===== config.mk =====
export PLATFORM = asap7
export DESIGN_NAME = fsm_state_monitor
export DESIGN_NICKNAME = d
export VERILOG_FILES = /design/src/rtl/fsm_state_monitor.sv
export SDC_FILE = /design/constraint.sdc
export NUM_CORES = 1
export LEC_CHECK = 0
export BUFFER_PORTS_ARGS = -buffer_cell BUFx4_ASAP7_75t_R
export CORE_MARGIN = 1.5
export CORE_UTILIZATION = 30
export CORNER = TC
export CTS_CLUSTER_SIZE = 30
export DETAILED_ROUTE_END_ITERATION = 10
export HOLD_SLACK_MARGIN = 12.0
export PLACE_DENSITY_LB_ADDON = 0.2
export SLEW_MARGIN = 10
export SYNTH_ARGS = -nofsm -noshare
export SYNTH_HDL_FRONTEND = slang
export SYNTH_SLANG_ARGS = --single-unit

===== constraint.sdc =====
# times in ps, capacitances in fF
create_clock -name clock -period 380 [get_ports clock]
set_input_delay 19 -clock clock [delete_from_list [all_inputs] [get_ports clock]]
set_output_delay 19 -clock clock [all_outputs]
set_load 5 [all_outputs]

===== src/rtl/fsm_state_monitor.sv =====
`default_nettype none
// ============================================================================
// Module      : fsm_state_monitor
// Description : Receiver/checker for the 8-bit sync-block FSM state bus.
//               Samples the state code every clock, checks each transition
//               against the legal IDLE..DETECTOR_FINISHED sequence, measures
//               per-state dwell time, counts completed and aborted acquisition
//               cycles and keeps sticky error flags for readout.
//               Optional macro FSM_MON_HISTORY_EN adds an 8-deep transition
//               history FIFO with its read port.
// Revision    : 1.0 - initial release
// ============================================================================
module fsm_state_monitor #(
   parameter int DWELL_W        = 24,
   parameter int TIMEOUT_CYCLES = 1000000,
   parameter int COUNT_W        = 16
) (
   input  logic               clock,
   input  logic               reset_n,
   input  logic [7:0]         state_in,
   input  logic               err_clear,
   output logic [7:0]         cur_state,
   output logic [7:0]         prev_state,
   output logic [DWELL_W-1:0] dwell_count,
   output logic [COUNT_W-1:0] cycle_count,
   output logic [COUNT_W-1:0] abort_count,
   output logic               illegal_pulse,
   output logic               timeout_pulse,
   output logic               err_illegal,
   output logic               err_badcode,
`ifdef FSM_MON_HISTORY_EN
   input  logic               hist_rd,
   output logic               hist_valid,
   output logic [15:0]        hist_data,
   output logic               hist_overflow,
`endif
   output logic               err_timeout
);

   localparam logic [7:0]         c_idle        = 8'd0;
   localparam logic [7:0]         c_last        = 8'd8;
   localparam logic [DWELL_W-1:0] c_dwell_max   = '1;
   localparam logic [DWELL_W-1:0] c_timeout_hit = DWELL_W'(TIMEOUT_CYCLES - 1);

   // Registered state
   logic [7:0]         cur_state_q,     cur_state_d;
   logic [7:0]         prev_state_q,    prev_state_d;
   logic [DWELL_W-1:0] dwell_q,         dwell_d;
   logic [COUNT_W-1:0] cycle_q,         cycle_d;
   logic [COUNT_W-1:0] abort_q,         abort_d;
   logic               illegal_pulse_q, illegal_pulse_d;
   logic               timeout_pulse_q, timeout_pulse_d;
   logic               err_illegal_q,   err_illegal_d;
   logic               err_badcode_q,   err_badcode_d;
   logic               err_timeout_q,   err_timeout_d;

   // Event decode
   logic w_change;
   logic w_in_bad;
   logic w_step_ok;
   logic w_to_idle;
   logic w_illegal;
   logic w_badcode;
   logic w_cycle_done;
   logic w_abort;
   logic w_timeout;

   // Classify the sampled code against the currently held state
   always_comb begin
      w_change     = (state_in != cur_state_q);
      w_in_bad     = (state_in > c_last);
      w_step_ok    = (cur_state_q < c_last) && (state_in == (cur_state_q + 8'd1));
      w_to_idle    = (state_in == c_idle);
      // Any return to IDLE is legal; only 8->0 completes a cycle and only
      // 1..7->0 is an abort (leaving a bad code for IDLE counts as neither).
      w_illegal    = w_change && !(w_step_ok || w_to_idle);
      w_badcode    = w_change && w_in_bad;
      w_cycle_done = w_change && w_to_idle && (cur_state_q == c_last);
      w_abort      = w_change && w_to_idle && (cur_state_q != c_idle) &&
                     (cur_state_q < c_last);
      // A change on the same edge wins over a pending timeout
      w_timeout    = !w_change && (cur_state_q != c_idle) &&
                     (dwell_q == c_timeout_hit);
   end

   // Next-state values for tracking, counters, pulses and sticky flags
   always_comb begin
      cur_state_d     = cur_state_q;
      prev_state_d    = prev_state_q;
      dwell_d         = dwell_q;
      cycle_d         = cycle_q;
      abort_d         = abort_q;
      illegal_pulse_d = w_illegal;
      timeout_pulse_d = w_timeout;

      if (w_change) begin
         prev_state_d = cur_state_q;
         cur_state_d  = state_in;
         dwell_d      = '0;
      end else if (dwell_q != c_dwell_max) begin
         dwell_d = dwell_q + DWELL_W'(1);
      end

      if (w_cycle_done) begin
         cycle_d = cycle_q + COUNT_W'(1);
      end
      if (w_abort) begin
         abort_d = abort_q + COUNT_W'(1);
      end

      // Set has priority over a coincident clear
      err_illegal_d = (err_illegal_q & ~err_clear) | w_illegal;
      err_badcode_d = (err_badcode_q & ~err_clear) | w_badcode;
      err_timeout_d = (err_timeout_q & ~err_clear) | w_timeout;
   end

   // Monitor registers
   always_ff @(posedge clock or negedge reset_n) begin
      if (!reset_n) begin
         cur_state_q     <= c_idle;
         prev_state_q    <= c_idle;
         dwell_q         <= '0;
         cycle_q         <= '0;
         abort_q         <= '0;
         illegal_pulse_q <= 1'b0;
         timeout_pulse_q <= 1'b0;
         err_illegal_q   <= 1'b0;
         err_badcode_q   <= 1'b0;
         err_timeout_q   <= 1'b0;
      end else begin
         cur_state_q     <= cur_state_d;
         prev_state_q    <= prev_state_d;
         dwell_q         <= dwell_d;
         cycle_q         <= cycle_d;
         abort_q         <= abort_d;
         illegal_pulse_q <= illegal_pulse_d;
         timeout_pulse_q <= timeout_pulse_d;
         err_illegal_q   <= err_illegal_d;
         err_badcode_q   <= err_badcode_d;
         err_timeout_q   <= err_timeout_d;
      end
   end

   assign cur_state     = cur_state_q;
   assign prev_state    = prev_state_q;
   assign dwell_count   = dwell_q;
   assign cycle_count   = cycle_q;
   assign abort_count   = abort_q;
   assign illegal_pulse = illegal_pulse_q;
   assign timeout_pulse = timeout_pulse_q;
   assign err_illegal   = err_illegal_q;
   assign err_badcode   = err_badcode_q;
   assign err_timeout   = err_timeout_q;

`ifdef FSM_MON_HISTORY_EN
   logic [15:0] hist_mem_q [8];
   logic [2:0]  hist_wr_q,  hist_wr_d;
   logic [2:0]  hist_rd_q,  hist_rd_d;
   logic [3:0]  hist_cnt_q, hist_cnt_d;
   logic        hist_ovf_q, hist_ovf_d;
   logic        w_push;
   logic        w_pop;
   logic        w_full;

   // FIFO pointer and occupancy update; a push into a full FIFO without a
   // pop overwrites the oldest entry and drags the read pointer along
   always_comb begin
      w_push     = w_change;
      w_pop      = hist_rd && (hist_cnt_q != 4'd0);
      w_full     = (hist_cnt_q == 4'd8);
      hist_wr_d  = hist_wr_q;
      hist_rd_d  = hist_rd_q;
      hist_cnt_d = hist_cnt_q;
      hist_ovf_d = (hist_ovf_q & ~err_clear) | (w_push && w_full && !w_pop);

      if (w_push && w_pop) begin
         hist_wr_d = hist_wr_q + 3'd1;
         hist_rd_d = hist_rd_q + 3'd1;
      end else if (w_push) begin
         hist_wr_d = hist_wr_q + 3'd1;
         if (w_full) begin
            hist_rd_d = hist_rd_q + 3'd1;
         end else begin
            hist_cnt_d = hist_cnt_q + 4'd1;
         end
      end else if (w_pop) begin
         hist_rd_d  = hist_rd_q + 3'd1;
         hist_cnt_d = hist_cnt_q - 4'd1;
      end
   end

   // FIFO control registers
   always_ff @(posedge clock or negedge reset_n) begin
      if (!reset_n) begin
         hist_wr_q  <= 3'd0;
         hist_rd_q  <= 3'd0;
         hist_cnt_q <= 4'd0;
         hist_ovf_q <= 1'b0;
      end else begin
         hist_wr_q  <= hist_wr_d;
         hist_rd_q  <= hist_rd_d;
         hist_cnt_q <= hist_cnt_d;
         hist_ovf_q <= hist_ovf_d;
      end
   end

   // FIFO storage: each accepted change records {old state, new state}
   always_ff @(posedge clock or negedge reset_n) begin
      if (!reset_n) begin
         for (int i = 0; i < 8; i++) begin
            hist_mem_q[i] <= 16'd0;
         end
      end else if (w_push) begin
         hist_mem_q[hist_wr_q] <= {cur_state_q, state_in};
      end
   end

   assign hist_valid    = (hist_cnt_q != 4'd0);
   assign hist_data     = hist_mem_q[hist_rd_q];
   assign hist_overflow = hist_ovf_q;
`endif

endmodule
`default_nettype wire


=== After elaboration in Yosys (flattened, before gate mapping) ===
Index checks and enable logic that the tools add are counted.

* Register bits: 77
* Input bits: 11
* Output and inout bits: 77
* Logic and storage cells: 45

* Add/subtract/negate cells: 4
* Order comparisons: 2
* Equal/unequal tests: 5
* Multiplexer cells: 2
* Bitwise gates (word level): 7
* Reduce and logical (&&, ||, !) cells: 15

{| class="wikitable"
|+ Operators by type and width
! cell !! number
|-
| $mux W24 || 2
|-
| $add A16 B1 Y16 const B || 2
|-
| $add A24 B1 Y24 const B || 1
|-
| $eq A24 B20 Y1 const B || 1
|-
| $ne A24 B24 Y1 const B || 1
|-
| $logic_and A1 B1 Y1 || 9
|-
| $add A8 B1 Y8 const B || 1
|-
| $eq A8 B4 Y1 const B || 1
|-
| $eq A8 B8 Y1 || 1
|-
| $gt A8 B4 Y1 const B || 1
|-
| $logic_not A8 Y1 || 1
|-
| $lt A8 B4 Y1 const B || 1
|-
| $ne A8 B8 Y1 || 1
|-
| $reduce_bool A8 Y1 || 1
|-
| $and A1 B1 Y1 || 3
|-
| $or A1 B1 Y1 || 3
|-
| $logic_not A1 Y1 || 2
|-
| $reduce_bool A2 Y1 || 1
|-
| $logic_or A1 B1 Y1 || 1
|-
| $not A1 Y1 || 1
|}

=== Logic depth before layout (Yosys ltp) ===
Gate-level depths: netlist (run 1).

* Depth in word-level cells: 7
* Depth in mapped cells: 10
* Depth with buffers taken out: 6

=== Worst setup path before layout (run 1) ===
OpenSTA, ideal clock, no wires.

* Kind: reg2reg
* Start: register cycle_q[1], in the netlist cycle_count[1]
* End: register cycle_q[15], in the netlist cycle_count[15]
* Setup time: 28.0 ps
* Arrival time: 313.4 ps
* Required time: 352.0 ps
* Setup slack: 38.6 ps
* Stages on the path, launching flop included: 7
* Path buffers: 0
* Period minus slack after synthesis: 341.4 ps
* Cells stage by stage: DFFASRHQNx1 OR4x1 OR5x1 OR2x2 OR4x1 OR3x1 XNOR2x1

* Longest elaborated chain between the ends: 1

{| class="wikitable"
|+ Ends and longest elaborated chain
! item !! RTL line !! source
|-
| start: declaration || 49 || <nowiki>logic [COUNT_W-1:0] cycle_q, cycle_d;</nowiki>
|-
| start signal: assignment || 134 || <nowiki>cycle_q <= cycle_d;</nowiki>
|-
| $add A16 B1 Y16 || 105 || <nowiki>cycle_d = cycle_q + COUNT_W'(1);</nowiki>
|}

No other way between the ends.
A chain may end at the register's enable or synchronous reset.

=== Worst setup path in the final report (run 1) ===
* Start: register cur_state_q[6], in the netlist cur_state[6]
* End: register dwell_q[4], in the netlist dwell_count[4]

* Longest elaborated chain between the ends: 2
* Elaborated cells on any way between the ends: 3
* Classes of those cells: eq/ne: 1; mux: 1; reduce/logical: 1

{| class="wikitable"
|+ Ends and longest elaborated chain
! item !! RTL line !! source
|-
| start: declaration || 46 || <nowiki>logic [7:0] cur_state_q, cur_state_d;</nowiki>
|-
| start signal: assignment || 120 || <nowiki>cur_state_q <= c_idle;</nowiki>
|-
| start signal: assignment || 131 || <nowiki>cur_state_q <= cur_state_d;</nowiki>
|-
| $ne A8 B8 Y1 * || 70 || <nowiki>w_change = (state_in != cur_state_q);</nowiki>
|-
| $mux W24 or $reduce_bool A2 Y1 (tied branches) || - ||
|-
| end signal: assignment || 133 || <nowiki>dwell_q <= dwell_d;</nowiki>
|-
| end: declaration || 48 || <nowiki>logic [DWELL_W-1:0] dwell_q, dwell_d;</nowiki>
|}

Mark *: on every way between the ends. The rest lies on a longest branch, timed or not.

==> results of run 1 <==
## metrics by stage
step                instance area [µm²]  std cells  total power, W  hold slack (ps)
global placement                  74.75        667       0.0002073            33.81
CTS                               79.13        718       0.0003771            14.49
finish                            79.13        718       0.0003733            15.72
floorplan                         63.57        484       0.0001921           -2.163
detailed placement                74.75        667       0.0002074            33.70
global route                      79.13        718       0.0003875            14.03
## final cells by class
cell class	instances	area, µm²
clock buffer	12	1.473
tie	77	3.368
timing repair buffer	137	12.80
tap	104	3.033
sequential	77	29.19
multi-input combinational	225	25.33
clock inverter	4	0.3499
fill	1005	119.5
inverter	82	3.587
## report_power, final
part | internal, W | total (W) | switching, W | leakage [nW]
sequential | 0.000156 | 0.000158 | 0.00000209 | 12.2
clock | 0.0000763 | 0.000165 | 0.0000890 | 2.27
combinational | 0.0000210 | 0.0000504 | 0.0000294 | 53.3
total | 0.000253 | 0.000373 | 0.000120 | 67.8
## kinds of logic after synthesis
group           count (synthesis)  synth area share, %
xor+xnor                       43                11.67
buf+inv                       105                9.439
simple gates                  125                20.11
compound gates                 57                10.26
other cells                     1              0.07260
flops                          77                48.45
## worst register-to-register path, stage by stage, from the launching register on
cell         delay [ps]
DFFASRHQNx1          72
XNOR2x2              46
OR4x2                50
NOR2x2               27
BUFx6f               36
AND3x4               54
OR3x1                37
AND3x1               24
## flip-flops by register name, indices dropped and copies added, names as in the netlist
| name | count |
|---|---|
| cur_state | 8 |
| prev_state | 8 |
| err_illegal | 1 |
| err_timeout | 1 |
| timeout_pulse | 1 |
| abort_count | 16 |
| err_badcode | 1 |
| illegal_pulse | 1 |
| dwell_count | 24 |
| cycle_count | 16 |
## Yosys cell counts, types with 9 or more instances
cell type / count / area (µm²)
INVx1: 82 / 3.587
OR5x1: 11 / 1.283
OR3x1: 39 / 3.412
NOR2x1: 10 / 0.8748
OAI21x1: 14 / 1.633
DFFASRHQNx1: 77 / 29.19
BUFx2: 14 / 1.021
OR4x1: 22 / 2.245
OA21x2: 14 / 1.429
AO21x1: 14 / 1.225
XNOR2x2: 34 / 5.453
OR2x2: 10 / 0.8748
XNOR2x1: 9 / 1.575
## worst min path at each step
stage	slack, ps	end	startpoint	cells past startpoint
2_1_floorplan	-2	abort_count[0]	reset_n	0
3_3_place_gp	34	cur_state[2]	state_in[2]	1
3_5_place_dp	34	cur_state[6]	state_in[6]	1
4_1_cts	14	cur_state[5]	state_in[5]	4
5_1_grt	14	cur_state[5]	state_in[5]	4
6_report	16	abort_count[5]	reset_n	4
## layout by cell type, fill, tap and decap left out, types with 4 or more instances in the layout
cell type,instances
BUFx4,96
INVx1,82
DFFASRHQNx1,77
TIEHIx1,77
OR3x1,39
BUFx2,35
XNOR2x2,34
OR4x1,22
OA21x2,14
AO21x1,14
OAI21x1,14
BUFx3,14
OR5x1,11
OR2x2,10
NOR2x1,10
XNOR2x1,9
OA211x2,8
AND2x2,8
AND3x1,8
NAND2x1,5
AOI21x1,4
AND4x1,4
## repair_timing
item                                   in CTS  in global routing
gates resized for setup                     0                  0
endpoints found under the hold margin      88                  0
hold buffers                               35                  0
## per-layer routing
metal,up-vias,GRT usage (%)
M1,1645,-
M2,2402,12.33
M3,212,11.11
M4,57,1.948
M5,0,2.172
M6,0,0
M7,-,0
==> key figures, run 1 <==
Routing
  • M4 wire length: 104 µm
  • Iter 0 DRT Violations: 114
  • Length of the first detailed-routing pass in iterations: 2
  • Per-cell routed wire length: 1.844 µm
  • Final WL: 1324 µm
  • Top sig layer: M5
  • Routed length on M2: 522 µm
  • Vias/cell: 6.011
  • WL M3: 649 µm
  • DRC: 0
  • Post-DRT Antenna Nets: 0
  • DR vias: 4316

Floorplan
  • Core Rows: 52
  • Initial Util: 30.33%
  • Die Y: 17.17 µm
  • I/O pin cnt: 88
  • Die Wd: 17.17 µm
  • Die area: 294.8 µm²
  • Core footprint: 198.6 µm²

Timing
  • Tcrit/Tclk final: 95.51%
  • Fin. max-slew vios: 0
  • Min Tclk post-route: 362.9 ps
  • Setup violators final: 0
  • Final setup TNS: 0 ps
  • Worst Setup Slack, final: 17.05 ps
  • Final hold violations: 0
  • Relative slew slack: 44.01%
  • RSZ-0062 raised after global routing: no
  • Slew @ Worst Pin: 179.2 ps
  • Fmax: 2755 MHz
  • Clk_skew: 5.192 ps

Worst setup path
  • Crit Path Max Fanout: 25
  • CP Launch Type: flip-flop
  • CP Cell Sequence: XNOR2x2 > OR4x2 > NOR2x2 > BUFx6f > AND3x4 > OR3x1 > AND3x1
  • WP depth: 7
  • Worst Setup EP: dwell_count[4]
  • Reg2reg setup slack: 17 ps
  • Critical path arrival: 411 ps
  • CP endpoint kind: flip-flop
  • Worst Setup SP: cur_state[6]
  • Worst Path Buf+Inv: 1
  • CP Data Required Time: 428 ps
  • WS Path Type: reg -> reg
  • FF-to-FF path depth: 7
  • Reg2reg start: cur_state[6]
  • Crit Reg-Reg Endpoint: dwell_count[4]
  • Slowest CP cell: DFFASRHQNx1
  • Family with the most delay on the worst path: simple AND/OR/NAND/NOR gates
  • CP peak stage delay: 72 ps

Worst hold path
  • Hold Crit Class: in -> async

Pwr
  • PwrDens: 4718 nW/µm²
  • Pleak: 67.79 nW
  • Peak VDD IR: 2.078 mV

Global route
  • First-pass GRT wire length: 2164 µm
  • GRT overflow: 0
  • Largest net degree at the start of global routing: 41
  • Vias in the first global route: 4161
  • Gr usage total: 5.640%

Synth
  • Register area share after synthesis: 48.45%
  • Top FF cell, synth: DFFASRHQNx1
  • Synth unique cells: 32
  • Syn_area_per_cell: 0.1477 µm²
  • Syn Inst Count: 408
  • #FFs+latches synth: 77
  • Synth Cell Area: 60.25 µm²
  • YS warnings: 1
  • Asr flop ratio synth: 100.0%

Place
  • Routability Congestion: 0.5324
  • Post-DP HPWL: 996.6 µm
  • Place WS: 25.37 ps
  • Port Buffer Count: 87

Final layout
  • Layout Nets: 620
  • Area grow syn2layout: 31.34%
  • N_diodes: 0
  • Final Util: 39.83%
  • Share of cells above drive strength 1: 37.79%

CTS
  • H-tree Lvls: 3
  • Clock sink total: 77
  • Root buffer cell: BUFx4
  • Postcts setup bufs: 0
  • CTS Buf Count: 9
  • CTS tree: built
  • CTS clk-pin slew, worst paths: 24 ps
  • Clk Latency, worst-skew pair: 66 ps
  • Max Root-Sink Buffers: 2

Run
  • Max-Cap Viols: 0

Run status
  • Outcome: complete, no violations
Power figures use the tool's default switching activity.
==> inputs of run 2 (changes only) <==
CELL_PAD_IN_SITES_DETAIL_PLACEMENT = 1   (was unset)
CELL_PAD_IN_SITES_GLOBAL_PLACEMENT = 1   (was unset)
clock period = 450 ps   (was 380 ps; I/O delays follow)
==> run 2 against run 1 <==
  * Sequential power decreased by 15%
  * Clock power decreased by 19%
  * Clock skew decreased by 0.90 ps
  * Cell area decreased by 2.3%
  * Maximum frequency decreased by 7.7%
  * Sequential share of layout area increased by 0.86 points
  * First-iteration DRC count decreased by 36%
  * Largest power group is now registers
==> key figures, run 2 (same netlist as run 1, synthesis figures left out) <==
Place
  • Inst Count DP: 654
  • Routability Congestion: 0.5282
  • Port Buffer Count: 87
  • Post-DP HPWL: 1036 µm

Worst setup path
  • CP Launch Type: flip-flop
  • CP Data Required Time: 497 ps
  • Critical path arrival: 440 ps
  • Crit Path Max Fanout: 10
  • Family with the most delay on the worst path: simple AND/OR/NAND/NOR gates
  • Worst Path Buf+Inv: 0
  • WS Path Type: reg -> reg
  • Slowest CP cell: OR5x1
  • CP Cell Sequence: XNOR2x2 > OR4x1 > NOR2x2 > OR5x1 > OR5x1 > XNOR2x2
  • CP peak stage delay: 84 ps
  • CP endpoint kind: flip-flop

Timing
  • Relative slew slack: 38.51%
  • Tcrit/Tclk final: 87.38%
  • Fin. max-slew vios: 0
  • Min Tclk post-route: 393.2 ps
  • Min Hold Slack: 18.18 ps
  • Slew @ Worst Pin: 196.8 ps
  • RSZ-0062 raised after global routing: no
  • Final setup TNS: 0 ps
  • Setup violators final: 0
  • Fmax: 2543 MHz
  • Clk_skew: 4.292 ps
  • Final hold violations: 0

Global route
  • Largest net degree at the start of global routing: 78
  • Vias in the first global route: 4259
  • GRT overflow: 0
  • Gr usage total: 5.823%
  • First-pass GRT wire length: 2232 µm

Final layout
  • Largest register FFs: 24
  • Most frequent cells in the layout: 96 x BUFx4, 82 x INVx1, 77 x DFFASRHQNx1, 77 x TIEHIx1, 39 x OR3x1
  • Register area: 29.19 µm²
  • Layout Nets: 600
  • Fillers: 1209
  • Commonest non-fill, non-tap cell in the layout: BUFx4
  • Share of cells above drive strength 1: 35.69%
  • Finished Layout Cells: 698
  • Multi-input logic area: 25.33 µm²
  • Area grow syn2layout: 28.36%
  • N_diodes: 0

CTS
  • Clock sink total: 77
  • Root buffer cell: BUFx4
  • Post-cts resize count: 0
  • Clk Latency, worst-skew pair: 64 ps
  • CTS Buf Count: 9
  • H-tree Lvls: 3
  • CTS tree: built
  • CTS clk-pin slew, worst paths: 24 ps
  • Postcts setup bufs: 0
  • Max Root-Sink Buffers: 2

Pwr
  • Flop pwr share: 43.5%
  • Psw: 0.00009710 W
  • Combinational power share: 13.0%
  • PwrDens: 3978 nW/µm²
  • Internal: 0.0002104 W
  • Pleak: 64.60 nW
  • Peak VDD IR: 1.212 mV
  • Switching part of the total power: 31.56%
  • Clock power frac: 43.5%

Floorplan
  • Core Rows: 52
  • Die Y: 17.17 µm
  • Initial Util: 30.33%
  • Die Wd: 17.17 µm
  • Core footprint: 198.6 µm²
  • Die area: 294.8 µm²
  • I/O pin cnt: 88

Routing
  • Vias/cell: 6.106
  • DR vias: 4262
  • Final WL: 1377 µm
  • DRC: 0
  • WL M3: 693 µm
  • Iter 0 DRT Violations: 73
  • Length of the first detailed-routing pass in iterations: 3
  • Routed length on M2: 554 µm
  • Post-DRT Antenna Nets: 0
  • M4 wire length: 87 µm
  • Per-cell routed wire length: 1.973 µm

Run
  • Max-Cap Viols: 0

Worst hold path
  • Hold Crit Class: in -> reg

Run status
  • Outcome: complete, no violations
run 2: layout make-up:
class                           instances  share of cell area, %
Tap cell                              104                  3.922
Multi-Input combinational cell        225                  32.75
Inverter                               82                  4.638
Tie cell                               77                  4.355
Clock buffer                           13                  1.961
Clock inverter                          3                 0.2828
Timing Repair Buffer                  117                  14.35
Sequential cell                        77                  37.75
run 2: tightest hold or removal path: cells and delay by family:
kind,cells,cell delay [ps]
buffers and inverters,4,76
run 2: timing repair:
item	in CTS	in global routing
setup endpoints to repair	0	0
endpoints found under the hold margin	88	4
hold buffers	27	1
run 2: routing by layer:
metal / global-route usage (%) / part of all wire, % / vias to the layer above
M2: 12.65 / 40 / 2422
M3: 11.81 / 50 / 171
M1: - / - / 1605
M5: 1.889 / 3.1 / 0
M6: 0 / 0 / 0
M4: 2.000 / 6.3 / 64
M7: 0 / 0 / -
run 2: through the flow:
stage	util, %	setup slack (ps)	area (µm²)	power [W]
after global routing	38.93	43.16	77.33	0.0003205
after CTS	38.89	56.24	77.26	0.0003113
after floorplan	-	108.6	63.57	0.0001622
after detailed placement	37.03	61.91	73.56	0.0001743
after global placement	37.03	68.20	73.56	0.0001741
final	38.93	56.77	77.33	0.0003076
run 2: power groups by stage:
stage	combinational [W]	clock (W)	sequential, W
after detailed placement	0.0000362	0	0.000138
after global routing	0.0000425	0.000144	0.000134
final	0.0000401	0.000134	0.000134
after CTS	0.0000402	0.000137	0.000134
after global placement	0.0000361	0	0.000138
after floorplan	0.0000251	0	0.000137
run 2: worst paths after layout:
kind,cells after the start,slack (ps),end,from
worst max register to register,6,57,cycle_count[13],cur_state[3]
worst max-delay path,6,57,cycle_count[13],cur_state[3]
max in group asynchronous,3,377,cur_state[5],reset_n
min in group asynchronous,3,21,cycle_count[11],reset_n
worst min-delay path,4,18,cur_state[6],state_in[6]
worst min register to register,1,59,dwell_count[14],dwell_count[14]
==> inputs of run 3 (changes only) <==
PLACE_DENSITY = 0.63   (was unset)
PLACE_DENSITY_LB_ADDON = unset   (was 0.2)
==> run 3 against run 2 <==
  * Sequential cell count unchanged
  * First-iteration DRC count increased by 58%
  * Via count grew 0.59%
  * Register-to-register slack barely moved
  * Utilization is essentially flat
  * Global-route usage down 0.064 points
  * Critical path type unchanged
  * Highest routed layer unchanged
==> key figures, run 3 (same netlist as run 1, synthesis figures left out) <==
Run status
  • Outcome: complete, no violations

Floorplan
  • Die Y: 17.17 µm
  • Core footprint: 198.6 µm²
  • Die Wd: 17.17 µm
  • I/O pin cnt: 88
  • Die area: 294.8 µm²
  • Initial Util: 30.33%
  • Core Rows: 52

Final layout
  • Fillers: 1226
  • Largest register FFs: 24
  • Multi-input logic area: 25.33 µm²
  • Share of cells above drive strength 1: 35.69%
  • Layout Nets: 601
  • Commonest non-fill, non-tap cell in the layout: BUFx4
  • Most frequent cells in the layout: 96 x BUFx4, 82 x INVx1, 77 x DFFASRHQNx1, 77 x TIEHIx1, 39 x OR3x1
  • N_diodes: 0
  • Area grow syn2layout: 28.46%
  • Register area: 29.19 µm²

Place
  • Port Buffer Count: 87
  • Post-DP HPWL: 1043 µm
  • Routability Congestion: 0.5387
  • Place WS: 61.54 ps

Timing
  • Tcrit/Tclk final: 87.13%
  • Worst Setup Slack, final: 57.92 ps
  • Clk_skew: 4.200 ps
  • Final setup TNS: 0 ps
  • Setup violators final: 0
  • Min Tclk post-route: 392.1 ps
  • Slew @ Worst Pin: 188.1 ps
  • Relative slew slack: 41.22%
  • Final hold violations: 0
  • RSZ-0062 raised after global routing: no
  • Fmax: 2551 MHz
  • Fin. max-slew vios: 0

CTS
  • Root buffer cell: BUFx4
  • Postcts setup bufs: 0
  • H-tree Lvls: 3
  • CTS Buf Count: 9
  • Post-cts resize count: 0
  • CTS tree: built
  • Max Root-Sink Buffers: 2
  • CTS clk-pin slew, worst paths: 23 ps
  • Cts hold-fix bufs: 28
  • Clk Latency, worst-skew pair: 64 ps
  • Clock sink total: 77

Global route
  • M3 usage: 11.80%
  • First-pass GRT wire length: 2194 µm
  • Largest net degree at the start of global routing: 74
  • M2 usage: 12.32%
  • Vias in the first global route: 4172
  • Most Used Layer, Global Route: M2
  • M4 Usage GRT: 2.065%
  • Gr usage total: 5.758%
  • GRT overflow: 0

Worst setup path
  • CP Data Required Time: 496 ps
  • Family with the most delay on the worst path: simple AND/OR/NAND/NOR gates
  • Slowest CP cell: OR5x1
  • CP endpoint kind: flip-flop
  • CP Cell Sequence: XNOR2x2 > OR4x1 > NOR2x2 > OR5x1 > OR5x1 > XNOR2x2
  • CP peak stage delay: 84 ps
  • WS Path Type: reg -> reg
  • Worst Path Buf+Inv: 0
  • Critical path arrival: 438 ps
  • CP Launch Type: flip-flop
  • Crit Path Max Fanout: 10

Pwr
  • Pleak: 64.71 nW
  • PwrDens: 3997 nW/µm²
  • Peak VDD IR: 1.092 mV

Worst hold path
  • Hold Crit Class: in -> reg

Routing
  • Post-DRT Antenna Nets: 0
  • Length of the first detailed-routing pass in iterations: 4
  • Iter 0 DRT Violations: 115
  • Final WL: 1370 µm
  • Vias/cell: 6.142
  • DRC: 0
  • DR vias: 4287
  • Per-cell routed wire length: 1.963 µm

Run
  • Max-Cap Viols: 0
==> run 3: report_power, final <==
| part | leakage, nW | total [W] | internal, W | switching, W |
|---|---|---|---|---|
| Clock | 2.13 | 0.000135 | 0.0000683 | 0.0000670 |
| Sequential | 12.2 | 0.000134 | 0.000131 | 0.00000239 |
| Combinational | 50.3 | 0.0000402 | 0.0000162 | 0.0000239 |
| Total | 64.7 | 0.000309 | 0.000216 | 0.0000933 |
==> run 3: per-layer routing <==
| layer | vias to the layer above | wire length, µm |
|---|---|---|
| M4 | 62 | 98 |
| M2 | 2427 | 537 |
| M3 | 190 | 693 |
| M1 | 1608 | - |
| M6 | 0 | 0 |
| M5 | 0 | 40 |
| M7 | - | 0 |
==> run 3: path summary, 6_finish.rpt <==
check                           startpoint         endpoint  slack (ps)  cells past startpoint
setup reg to reg              cur_state[3]  cycle_count[13]          58                      6
hold / removal                 state_in[2]     cur_state[2]          19                      4
min in group asynchronous          reset_n  cycle_count[13]          22                      3
max in group asynchronous          reset_n   cycle_count[8]         349                      4
hold reg to reg            dwell_count[14]  dwell_count[14]          60                      1
setup / recovery              cur_state[3]  cycle_count[13]          58                      6
==> run 3: cell type report <==
class	instances	area share (%)
multi-input cells	225	32.72
repair buffers	118	14.43
flip-flops and latches	77	37.72
inverters	82	4.635
tie cells	77	4.352
well taps	104	3.919
clock buffers	15	2.223
==> run 3: per-stage QoR <==
stage | util [%] | instances | power [W] | instance area (µm²) | hold WS [ps]
after floorplan | - | 484 | 0.0001622 | 63.57 | 1.337
final | 38.96 | 698 | 0.0003093 | 77.39 | 18.79
after global placement | 37.03 | 654 | 0.0001740 | 73.56 | 37.24
after detailed placement | 37.03 | 654 | 0.0001743 | 73.56 | 37.44
after CTS | 38.92 | 697 | 0.0003127 | 77.32 | 13.45
after global routing | 38.96 | 698 | 0.0003212 | 77.39 | 13.81
==> run 3: tightest hold or removal path, cell delays in order <==
cell and delay, ps:
BUFx2 15, BUFx2 17, BUFx4 25, BUFx2 19
